<file path="config.mk">
export PLATFORM = ihp-sg13g2
export DESIGN_NAME = blood_sw_debounce
export DESIGN_NICKNAME = d
export VERILOG_FILES = /design/src/rtl/blood_sw_debounce.sv
export SDC_FILE = /design/constraint.sdc
export NUM_CORES = 1
export LEC_CHECK = 0
export BUFFER_PORTS_ARGS = -buffer_cell sg13g2_buf_2
export CORE_ASPECT_RATIO = 1.2
export CORE_MARGIN = 20
export CORE_UTILIZATION = 45
export CTS_CLUSTER_SIZE = 7
export DETAILED_ROUTE_END_ITERATION = 8
export GPL_TIMING_DRIVEN = 1
export PLACE_DENSITY = 0.59
export SYNTH_ARGS = -nofsm -noshare
export SYNTH_HDL_FRONTEND = slang
export SYNTH_SLANG_ARGS = --single-unit
</file>
<file path="constraint.sdc">
create_clock -name clk -period 10.63 [get_ports clk]
set_clock_uncertainty 0.2 [all_clocks]
set_input_delay 1.5945 -clock clk [delete_from_list [all_inputs] [get_ports clk]]
set_output_delay 1.5945 -clock clk [all_outputs]
set_load 0.02 [all_outputs]
</file>
<file path="src/rtl/blood_sw_debounce.sv">
// Switch conditioning for the blood-type checker: 2-flop sync plus a
// per-bit saturating-count debouncer, with a registered change strobe and mask.

module blood_sw_debounce_bit #(
    parameter int CNT_MAX = 1_000_000,
    parameter int CNT_W   = 20
) (
    input  logic clk,
    input  logic rst,
    input  logic pin,
    output logic stb,
    output logic upd
);
    localparam logic [CNT_W-1:0] CNT_LAST = CNT_W'(CNT_MAX - 1);

    logic             s1, s2;
    logic [CNT_W-1:0] cnt;
    logic             at_last;

    assign at_last = (cnt == CNT_LAST);
    // Combinational so the top can register it on the same edge that moves stb.
    assign upd     = (s2 != stb) && at_last;

    always_ff @(posedge clk or posedge rst) begin
        if (rst) begin
            s1  <= 1'b0;
            s2  <= 1'b0;
            stb <= 1'b0;
            cnt <= '0;
        end else begin
            s1 <= pin;
            s2 <= s1;
            if (s2 == stb) begin
                cnt <= '0;
            end else if (at_last) begin
                stb <= s2;
                cnt <= '0;
            end else begin
                cnt <= cnt + CNT_W'(1);
            end
        end
    end
endmodule

module blood_sw_debounce #(
    parameter int N       = 8,
    parameter int CNT_MAX = 1_000_000,
    parameter int CNT_W   = 20
) (
    input  logic         clk,
    input  logic         rst,
    input  logic [N-1:0] sw_pin,
    output logic [N-1:0] sw_stable,
    output logic         sw_change,
    output logic [N-1:0] sw_changed_mask
);
    logic [N-1:0] upd;

    for (genvar g = 0; g < N; g++) begin : g_bit
        blood_sw_debounce_bit #(
            .CNT_MAX (CNT_MAX),
            .CNT_W   (CNT_W)
        ) u_bit (
            .clk (clk),
            .rst (rst),
            .pin (sw_pin[g]),
            .stb (sw_stable[g]),
            .upd (upd[g])
        );
    end

    always_ff @(posedge clk or posedge rst) begin
        if (rst) begin
            sw_change       <= 1'b0;
            sw_changed_mask <= '0;
        end else begin
            sw_change       <= |upd;
            sw_changed_mask <= upd;
        end
    end
endmodule
</file>
## After elaboration in Yosys (flattened, before gate mapping)

Cells that the tools add are included.

- Flip-flop bits (word level): 193
- Input bits: 10
- Bits in writable memories: 0
- Output and inout port bits: 17
- Bits in latches: 0
- Memories: 0
- Memory bits (read-only): 0

- Bitwise operators: 8
- Add/subtract/negate cells: 8
- Shift operators: 0
- Multiplexer cells: 16
- Equal/unequal tests: 24
- $mul: 0
- Div/mod/pow operators: 0
- Reduce and logical (&&, ||, !) cells: 17
- Magnitude comparators: 0

Operators with widths:

| operator | number |
|---|---|
| $mux 20 | 16 |
| $add 20x1->20 const B | 8 |
| $eq 20x20->1 const B | 8 |
| $reduce_and 2->1 | 8 |
| $eq 1x1->1 | 8 |
| $logic_and 1x1->1 | 8 |
| $ne 1x1->1 | 8 |
| $not 1->1 | 8 |
| $reduce_or 8->1 | 1 |

## Depth between registers and ports, before layout

Gate-level depths: netlist of run 1.

- Depth after elaboration: 3
- Gate-level depth with buffers: 8
- Gate-level depth less buffers: 5

## Hierarchy

A second synthesis of run 1 with hierarchy kept.

- Cells, all modules: 909
- Area, all modules: 16812.2 sq um

Modules (own cells, without submodules):

| module | area each (sq um) | sequential area each (sq um) | times used | cells an instance |
|---|---|---|---|---|
| blood_sw_debounce_bit | 2039.4 | 1126.7 | 8 | 112 |
| blood_sw_debounce | 497.1 | 440.9 | 1 | 13 |

## Worst setup path before layout of run 1

No wires, ideal clock.

- Path type: reg2out
- From: reg g_bit[5].u_bit.stb
- To: out sw_stable[5]
- Buffers on the path: 1
- Setup slack: 8.517 ns
- Data arrival time: 0.319 ns
- Required time: 8.836 ns
- Cell stages (with the launch flop): 2
- Cell sequence: dfrbpq_1 -> buf_1

RTL lines:

| item | RTL line | RTL |
|---|---|---|
| from (decl) | 11 | `output logic stb,` |
| from (signal assigned) | 28 | `stb <= 1'b0;` |
| from (signal assigned) | 36 | `stb <= s2;` |
| to (decl) | 53 | `output logic [N-1:0] sw_stable,` |

No word-level cell between the ends.

==> results_dict.tcl, run 1 <==
set metrics [dict create \
    status "finished with violations" \
    violations "fanout limit" \
    crit_type "input port to async pin" \
    dp_cells 892 \
    drtPass1Iterations 4 \
    layout_min_cycle_time_ns 3.015 \
    clk_path_buf_depth 3 \
    cpMostUsedCell "buf_1" \
    cts_tree "done" \
    stdcell_count 948 \
    rows 54 \
    fin_crit_sh_pct 28.37 \
    final_hold_viol_count 0 \
    clk_pin_slew_ns 0.03 \
    area_delta_synth_final_pct 9.362 \
    dp_hpwl_um 15230 \
    diodes 0 \
    fin_util_pct 50.87 \
    track_usage_pct 5.573 \
    synthCells 885 \
    overflow 0 \
    routedWlPerCell_um 22.61 \
    numCtsBuffers 49 \
    synth.avg_cell_area_sq_um 18.74 \
    drive_above_1_share_pct 9.177 \
    power_leakage_nw 1190 \
    worstMarginPinSlew_ns 0.4372 \
    slew_headroom_pct 82.56 \
    grt_pass1_wl_um 36020 \
    ys_seq_elements 193 \
    whs_ns 0.02255 \
    die_area_sq_um 53890 \
    min_from "g_bit[7].u_bit.s1$_DFF_PP0_" \
    path_max_fanout 8 \
    fin_tns_setup_ns 0 \
    crit_start "rst" \
    dominantRegCellSynth "dfrbpq_1" \
    yosys_warnings 1 \
    io_pins 27 \
    clockRootBuffer "buf_8" \
    nWellTaps 0 \
    min_path_type "flip-flop to flip-flop" \
    crit_slowest_cell "buf_1" \
    viasPerCell 6.053 \
    timing.rr.start "g_bit[7].u_bit.cnt[0]$_DFF_PP0_" \
    wl_um 21430 \
    die_w_um 215.3 \
    cts.sinks 193 \
    ys_types 29 \
    grt_max_degree 17 \
    power.density_nw_per_um2 92.80 \
    max_freq_mhz 331.6 \
    grt_pass1_vias 6107 \
    die_h_um 250.3 \
    slew_violations 0 \
    clk_latency_ns 0.39 \
    finalWeightedCongestion 0.4754 \
    vias 5738 \
    top_usage_layer "Metal2" \
    core_area_sq_um 35660 \
    setup_viol_count_final 0 \
    grtUsagemetal4_pct 0 \
    grtUsagemetal2_pct 14.10 \
    path_cells "buf_2 > inv_1 > buf_1 > buf_1 > buf_1 > buf_1 > buf_1 > buf_1" \
    metal3_usage_pct 8.729 \
    fin_nets 959 \
    drc 0 \
    arrival_ns 3.01 \
    crit_path_start_kind "input port" \
    syn_nets 895 \
    ir_drop_mv 1.427 \
    initial_core_util_pct 46.52 \
    max-cap-violations 0 \
    rsz0062_at_grt "false" \
    drtIter0Drc 249 \
    ant_nets 0 \
    crit_path_max_incr_delay_ns 0.24 \
    crit_required_ns 10.63 \
    cts_max_level 5 \
    power_w 0.001684 \
    io_buffer_count 26 \
    ys_seq_area_share_pct 56.99 \
    end_kind "async pin" \
    syn_area_sq_um 16590 \
    antenna_found_initial 0 \
    drv_fanout 1 \
]
[cell families after synthesis]
logic type      synth area share [%]
simple gates                   23.55
buf+inv                        4.451
flops                          56.99
compound gates                0.2187
xor+xnor                       13.91
mux                           0.8750
[final timing paths]
path	to	slack [ns]	cells past startpoint
max	g_bit[2].u_bit.stb$_DFFE_PP0P_	7.61	8
min	g_bit[7].u_bit.s2$_DFF_PP0_	0.02	0
max reg2reg	g_bit[7].u_bit.cnt[19]$_DFF_PP0_	8.98	5
min reg2reg	g_bit[7].u_bit.s2$_DFF_PP0_	0.02	0
max in group clk	sw_stable[5]	8.14	1
min in group asynchronous	g_bit[1].u_bit.s1$_DFF_PP0_	1.32	2
[state kept, by name, indices dropped and copies added (netlist names)]
| name | count |
|---|---|
| g_bit.u_bit.cnt | 160 |
| g_bit.u_bit.s1 | 8 |
| g_bit.u_bit.s2 | 8 |
| g_bit.u_bit.stb | 8 |
| sw_changed_mask | 8 |
| sw_change | 1 |
[layout make-up]
| class | count | area, sq um |
|---|---|---|
| fill | 1972 | 17520 |
| multi-input combinational | 605 | 6396 |
| timing repair buffer | 75 | 645.9 |
| clock buffer | 49 | 1504 |
| sequential | 193 | 9455 |
| inverter | 25 | 136.1 |
| clock inverter | 1 | 5.443 |
[synthesized netlist by cell type (all sizes together), types with 5 or more instances]
cell	n	area, sq um
and4	16	232.2
buf	62	602.4
nand2b	12	108.9
mux2	8	145.2
or2	5	45.36
nand2	53	384.7
and2	7	63.50
nor2	181	1325
xor2	81	1176
nor4	31	413.7
xnor2	78	1132
nor3	19	186.9
and3	6	76.20
nand3	45	408.2
inv	25	136.1
dfrbpq	193	9455
nand4	48	522.5
[placed cells by master (no fill, tap or decap), types with 3 or more instances in the layout]
cell type        n
or4_1            4
or2_1            5
nor3_1          17
nor2_1         178
nand2_1         53
nand3_1         45
and2_1           7
nor4_1          24
dlygate4sd3_1    6
nor2_2           3
buf_2           26
nor4_2           7
and3_1           6
or3_1            3
nand4_1         48
nand2b_1        12
and4_1          16
xnor2_1         78
buf_8           33
xor2_1          81
buf_1           43
buf_16          16
inv_1           26
mux2_1           8
dfrbpq_1       193
[layer usage]
metal | share of wire (%) | wire length [um]
Metal5 | 0 | 0
Metal4 | 0.67 | 144
Metal3 | 43 | 9253
Metal2 | 56 | 12030
[repair_timing]
action | 4_1_cts | 5_1_grt
hold buffers | 6 | 0
endpoints found under the setup margin | 0 | 0
resized for setup | 0 | 0
hold endpoints to repair | 6 | 0
setup buffers | 0 | 0
[worst max-delay path, delay by kind of cell]
| kind | cells | cell delay, ns |
|---|---|---|
| buffers and inverters | 8 | 1.43 |
[through the flow]
| stage | area, sq um | setup WS, ns |
|---|---|---|
| after CTS | 18140 | 7.581 |
| after global routing | 18140 | 7.450 |
| final | 18140 | 7.615 |
| after floorplan | 16590 | 5.354 |
| after detailed placement | 16530 | 7.192 |
| after global placement | 16530 | 7.180 |
[where the power goes]
part            total, W  switching, W  internal (W)
clock           0.000658      0.000210      0.000447
sequential      0.000999    0.00000627      0.000992
combinational  0.0000270     0.0000178    0.00000912
total            0.00168      0.000234       0.00145
(Power assumes the default switching activity.)
==> run 2, diff against run 1 <==
--- a/config.mk
+++ b/config.mk
@@ -12,7 +12,7 @@
 export CTS_CLUSTER_SIZE = 7
 export DETAILED_ROUTE_END_ITERATION = 8
 export GPL_TIMING_DRIVEN = 1
-export PLACE_DENSITY = 0.59
+export PLACE_DENSITY = 0.62
 export SYNTH_ARGS = -nofsm -noshare
 export SYNTH_HDL_FRONTEND = slang
 export SYNTH_SLANG_ARGS = --single-unit
==> constraint.sdc (replaced) <==
create_clock -name clk -period 2.6 [get_ports clk]
set_clock_uncertainty 0.2 [all_clocks]
set_input_delay 0.39 -clock clk [delete_from_list [all_inputs] [get_ports clk]]
set_output_delay 0.39 -clock clk [all_outputs]
set_load 0.02 [all_outputs]
==> results_dict.tcl, run 2 (synthesized netlist as in run 1, its figures left out) <==
set metrics [dict create \
    r2r_cells 5 \
    timing.rr.start "g_bit[7].u_bit.cnt[0]$_DFF_PP0_" \
    numCtsBuffers 49 \
    grt_pass1_wl_um 37260 \
    grtUsagemetal2_pct 14.84 \
    dp_hpwl_um 15620 \
    overflow 0 \
    fin_crit_sh_pct 65.25 \
    finalWeightedCongestion 0.4787 \
    diodes 0 \
    grtUsagemetal4_pct 0.04092 \
    dp_cells 894 \
    fin_tns_setup_ns 0 \
    drive_above_1_share_pct 9.300 \
    cts_resized 0 \
    drc 0 \
    max_freq_mhz 589.5 \
    top_register "g_bit.u_bit.cnt" \
    viasPerCell 6.131 \
    min_from "g_bit[7].u_bit.s1$_DFF_PP0_" \
    die_w_um 215.3 \
    rsz0062_at_grt "false" \
    top_usage_layer "Metal2" \
    timing.final.ws_setup_ns 0.9036 \
    track_usage_pct 5.747 \
    layout_min_cycle_time_ns 1.696 \
    vias 5867 \
    antenna_found_initial 0 \
    status "finished with violations" \
    stdcell_count 957 \
    drv_fanout 1 \
    violations "fanout limit" \
    die_h_um 250.3 \
    ant_nets 0 \
    slew_headroom_pct 83.17 \
    clockRootBuffer "buf_8" \
    clk_pin_slew_ns 0.03 \
    grt_pass1_vias 6218 \
    initial_core_util_pct 46.52 \
    ir_drop_mv 6.950 \
    worstMarginPinSlew_ns 0.4219 \
    setup_viol_count_final 0 \
    power_w 0.006897 \
    wl_um 21940 \
    grt_max_degree 17 \
    crit_type "flip-flop to flip-flop" \
    die_area_sq_um 53890 \
    hold_buffers 13 \
    final_common_cell "dfrbpq_1" \
    nFillCells 1927 \
    clk_path_buf_depth 3 \
    drtPass1Iterations 4 \
    power_leakage_nw 1191 \
    regToRegEndpoint "sw_change$_DFF_PP0_" \
    rows 54 \
    hold_depth 0 \
    clk_latency_ns 0.37 \
    hold_path_end "g_bit[7].u_bit.s2$_DFF_PP0_" \
    final_hold_viol_count 0 \
    power.density_nw_per_um2 377.4 \
    cts_max_level 5 \
    io_buffer_count 26 \
    io_pins 27 \
    slew_violations 0 \
    path_max_fanout 7 \
    fin_nets 968 \
    min_path_type "flip-flop to flip-flop" \
    core_area_sq_um 35660 \
    metal3_usage_pct 8.736 \
    cts.sinks 193 \
    crit_required_ns 2.65 \
    arrival_ns 1.75 \
    crit_path_start_kind "flip-flop" \
    largest_reg_flops 160 \
    routedWlPerCell_um 22.92 \
    cts_tree "done" \
    nWellTaps 0 \
    max-cap-violations 0 \
    preCtsSetupSlack_ns 0.8909 \
    rrSetupSlack_ns 0.90 \
    end_kind "flip-flop" \
    area_delta_synth_final_pct 10.16 \
    fin_util_pct 51.24 \
    layout_common_cells "dfrbpq_1 (193), nor2_1 (178), xor2_1 (81)" \
    crit_start "g_bit[7].u_bit.cnt[0]$_DFF_PP0_" \
    drtIter0Drc 270 \
    cts_setup_buffers 0 \
]
## run 2: power breakdown
| group | switching [W] | total [W] | internal (W) |
|---|---|---|---|
| Combinational | 0.0000766 | 0.000120 | 0.0000436 |
| Clock | 0.000868 | 0.00269 | 0.00183 |
| Sequential | 0.0000248 | 0.00408 | 0.00406 |
## run 2: per-layer routing
metal	wire length (um)	part of all wire, %
Metal2	12660	58
Metal3	9117	42
Metal4	160	0.73
Metal5	0	0
## run 2: per-stage QoR
stage,cell area (sq um),hold WS [ns]
finish,18270,0.001885
global route,18270,0.01108
CTS,18270,0.002569
detailed placement,16550,-0.01578
global placement,16550,-0.01529
floorplan,16590,-0.01642
## run 2: worst max path at each step
stage | endpoint | slack, ns | cells past startpoint
after floorplan | g_bit[0].u_bit.cnt[0]$_DFF_PP0_ | 0.14 | 1
after global placement | sw_change$_DFF_PP0_ | 0.85 | 5
after detailed placement | sw_change$_DFF_PP0_ | 0.89 | 5
after CTS | sw_change$_DFF_PP0_ | 0.88 | 5
after global routing | sw_change$_DFF_PP0_ | 0.74 | 5
final | sw_change$_DFF_PP0_ | 0.90 | 5
## run 2: layout make-up
class | count | area (sq um) | area share [%]
Sequential cell | 193 | 9455 | 51.74
Multi-Input combinational cell | 605 | 6396 | 35.00
Clock buffer | 49 | 1504 | 8.231
Timing Repair Buffer | 84 | 776.6 | 4.249
Inverter | 25 | 137.9 | 0.7546
Clock inverter | 1 | 5.443 | 0.02979
## run 2: worst max-delay path, cell delays in order, from the launching register on
cell and delay (ns):
dfrbpq_1 0.22, nand4_1 0.39, nor4_1 0.28, inv_1 0.07
nor3_1 0.24, or4_1 0.18
==> run 3, diff against run 2 <==
--- a/config.mk
+++ b/config.mk
@@ -12,7 +12,7 @@
 export CTS_CLUSTER_SIZE = 7
 export DETAILED_ROUTE_END_ITERATION = 8
 export GPL_TIMING_DRIVEN = 1
-export PLACE_DENSITY = 0.62
+export PLACE_DENSITY = 0.59
 export SYNTH_ARGS = -nofsm -noshare
 export SYNTH_HDL_FRONTEND = slang
 export SYNTH_SLANG_ARGS = --single-unit
==> constraint.sdc (replaced) <==
create_clock -name clk -period 1.6 [get_ports clk]
set_clock_uncertainty 0.2 [all_clocks]
set_input_delay 0.24 -clock clk [delete_from_list [all_inputs] [get_ports clk]]
set_output_delay 0.24 -clock clk [all_outputs]
set_load 0.02 [all_outputs]
==> results_dict.tcl, run 3 (synthesized netlist as in run 1, its figures left out) <==
set metrics [dict create \
    drive_above_1_share_pct 10.45 \
    end_kind "flip-flop" \
    overflow 0 \
    seq_area_sq_um 9455 \
    layout_min_cycle_time_ns 1.485 \
    min_from "g_bit[2].u_bit.s1$_DFF_PP0_" \
    preCtsSetupSlack_ns 0.05114 \
    fin_crit_sh_pct 92.80 \
    drv_fanout 1 \
    multi_input_area_sq_um 6412 \
    max-cap-violations 0 \
    cts_max_level 5 \
    violations "hold timing, fanout limit" \
    p_comb_share_pct 1.9 \
    path_max_fanout 6 \
    crit_start "g_bit[5].u_bit.cnt[0]$_DFF_PP0_" \
    final_area_sq_um 18570 \
    slew_headroom_pct 87.12 \
    grt_max_degree 17 \
    slew_violations 0 \
    min_path_type "flip-flop to flip-flop" \
    io_buffer_count 26 \
    io_pins 27 \
    swShare_pct 14.21 \
    setup_viol_count_final 0 \
    clk_path_buf_depth 3 \
    initial_core_util_pct 46.52 \
    power.internal_w 0.009643 \
    dp_hpwl_um 15750 \
    layout_common_cells "dfrbpq_1 (193), nor2_1 (178), xor2_1 (81)" \
    antenna_found_initial 0 \
    nWellTaps 0 \
    diodes 0 \
    seq_power_share_pct 59.0 \
    clkPwrFrac_pct 39.1 \
    arrival_ns 1.53 \
    final_hold_viol_count 1 \
    finalWeightedCongestion 0.4731 \
    whs_ns -0.0007849 \
    wl_um 22180 \
    die_w_um 215.3 \
    crit_required_ns 1.65 \
    ant_nets 0 \
    grt_pass1_wl_um 37430 \
    nFillCells 1942 \
    crit_path_max_incr_delay_ns 0.24 \
    crit_slowest_cell "and4_1" \
    drtIter0Drc 240 \
    vias 5899 \
    grt_pass1_vias 6237 \
    power.density_nw_per_um2 605.3 \
    rrSetupSlack_ns 0.12 \
    placed_area_sq_um 16790 \
    timing.rr.start "g_bit[5].u_bit.cnt[0]$_DFF_PP0_" \
    rows 54 \
    clk_pin_slew_ns 0.03 \
    status "finished with violations" \
    die_h_um 250.3 \
    cpMostUsedCell "and4_1" \
    crit_path_start_kind "flip-flop" \
    cts.sinks 193 \
    top_register "g_bit.u_bit.cnt" \
    largest_reg_flops 160 \
    track_usage_pct 5.758 \
    fin_tns_setup_ns 0 \
    drtPass1Iterations 4 \
    drc 0 \
    clk_latency_ns 0.37 \
    core_area_sq_um 35660 \
    max_freq_mhz 673.5 \
    timing.final.ws_setup_ns 0.1151 \
    p_sw_w 0.001597 \
    fin_nets 997 \
    final_common_cell "dfrbpq_1" \
    path_cells "and4_1 > and4_1 > buf_1 > nand4_1 > xor2_1 > nor2_1" \
    rsz0062_at_grt "false" \
    crit_type "flip-flop to flip-flop" \
    power_leakage_nw 1171 \
    numCtsBuffers 49 \
    die_area_sq_um 53890 \
    area_delta_synth_final_pct 11.94 \
    clockRootBuffer "buf_8" \
    worstMarginPinSlew_ns 0.3230 \
    ir_drop_mv 11.50 \
    cts_tree "done" \
    routedWlPerCell_um 22.49 \
    viasPerCell 5.983 \
]
run 3: routing by layer:
layer	GRT usage, %	vias to the layer above	wire [um]
Metal1	-	3282	-
Metal2	14.92	2588	12880
Metal3	8.742	29	9212
Metal4	0	0	85
Metal5	0	-	0
run 3: through the flow:
stage | instances | hold WS (ns) | power, W | util [%]
floorplan | 885 | -0.01642 | 0.006812 | -
global placement | 919 | -0.01532 | 0.006880 | 47.09
detailed placement | 919 | -0.01578 | 0.006882 | 47.09
CTS | 983 | 0.002889 | 0.01132 | 51.96
global route | 986 | 0.008201 | 0.01155 | 52.07
finish | 986 | -0.0007849 | 0.01124 | 52.07
run 3: timing repair:
action,in CTS,in global routing
endpoints found under the setup margin,0,8
resized for setup,0,2
hold buffers,14,0
setup buffers,0,3
endpoints found under the hold margin,15,0
run 3: power by group through the flow:
| stage | clock [W] | sequential (W) | combinational (W) |
|---|---|---|---|
| finish | 0.00440 | 0.00663 | 0.000211 |
| global route | 0.00468 | 0.00663 | 0.000239 |
| CTS | 0.00447 | 0.00663 | 0.000218 |
| detailed placement | 0 | 0.00669 | 0.000195 |
| global placement | 0 | 0.00668 | 0.000196 |
| floorplan | 0 | 0.00668 | 0.000131 |
run 3: final timing paths:
path | cells after the start | to
worst min-delay path | 0 | g_bit[2].u_bit.s2$_DFF_PP0_
max in group asynchronous | 5 | g_bit[4].u_bit.cnt[2]$_DFF_PP0_
worst max-delay path | 6 | g_bit[5].u_bit.cnt[11]$_DFF_PP0_
worst min register to register | 0 | g_bit[2].u_bit.s2$_DFF_PP0_
worst max register to register | 6 | g_bit[5].u_bit.cnt[11]$_DFF_PP0_
min in group asynchronous | 4 | g_bit[7].u_bit.cnt[7]$_DFF_PP0_
run 3: worst max-delay path: cells and delay by family, from the launching register on:
family | cells | cell delay (ns)
flops | 1 | 0.22
buf+inv | 1 | 0.14
simple gates | 4 | 0.65
xor+xnor | 1 | 0.13
run 3: area by class of cell:
class / count / area share [%]
Clock inverter: 1 / 0.02931
Multi-Input combinational cell: 605 / 34.53
Timing Repair Buffer: 113 / 5.667
Sequential cell: 193 / 50.91
Clock buffer: 49 / 8.100
Inverter: 25 / 0.7621
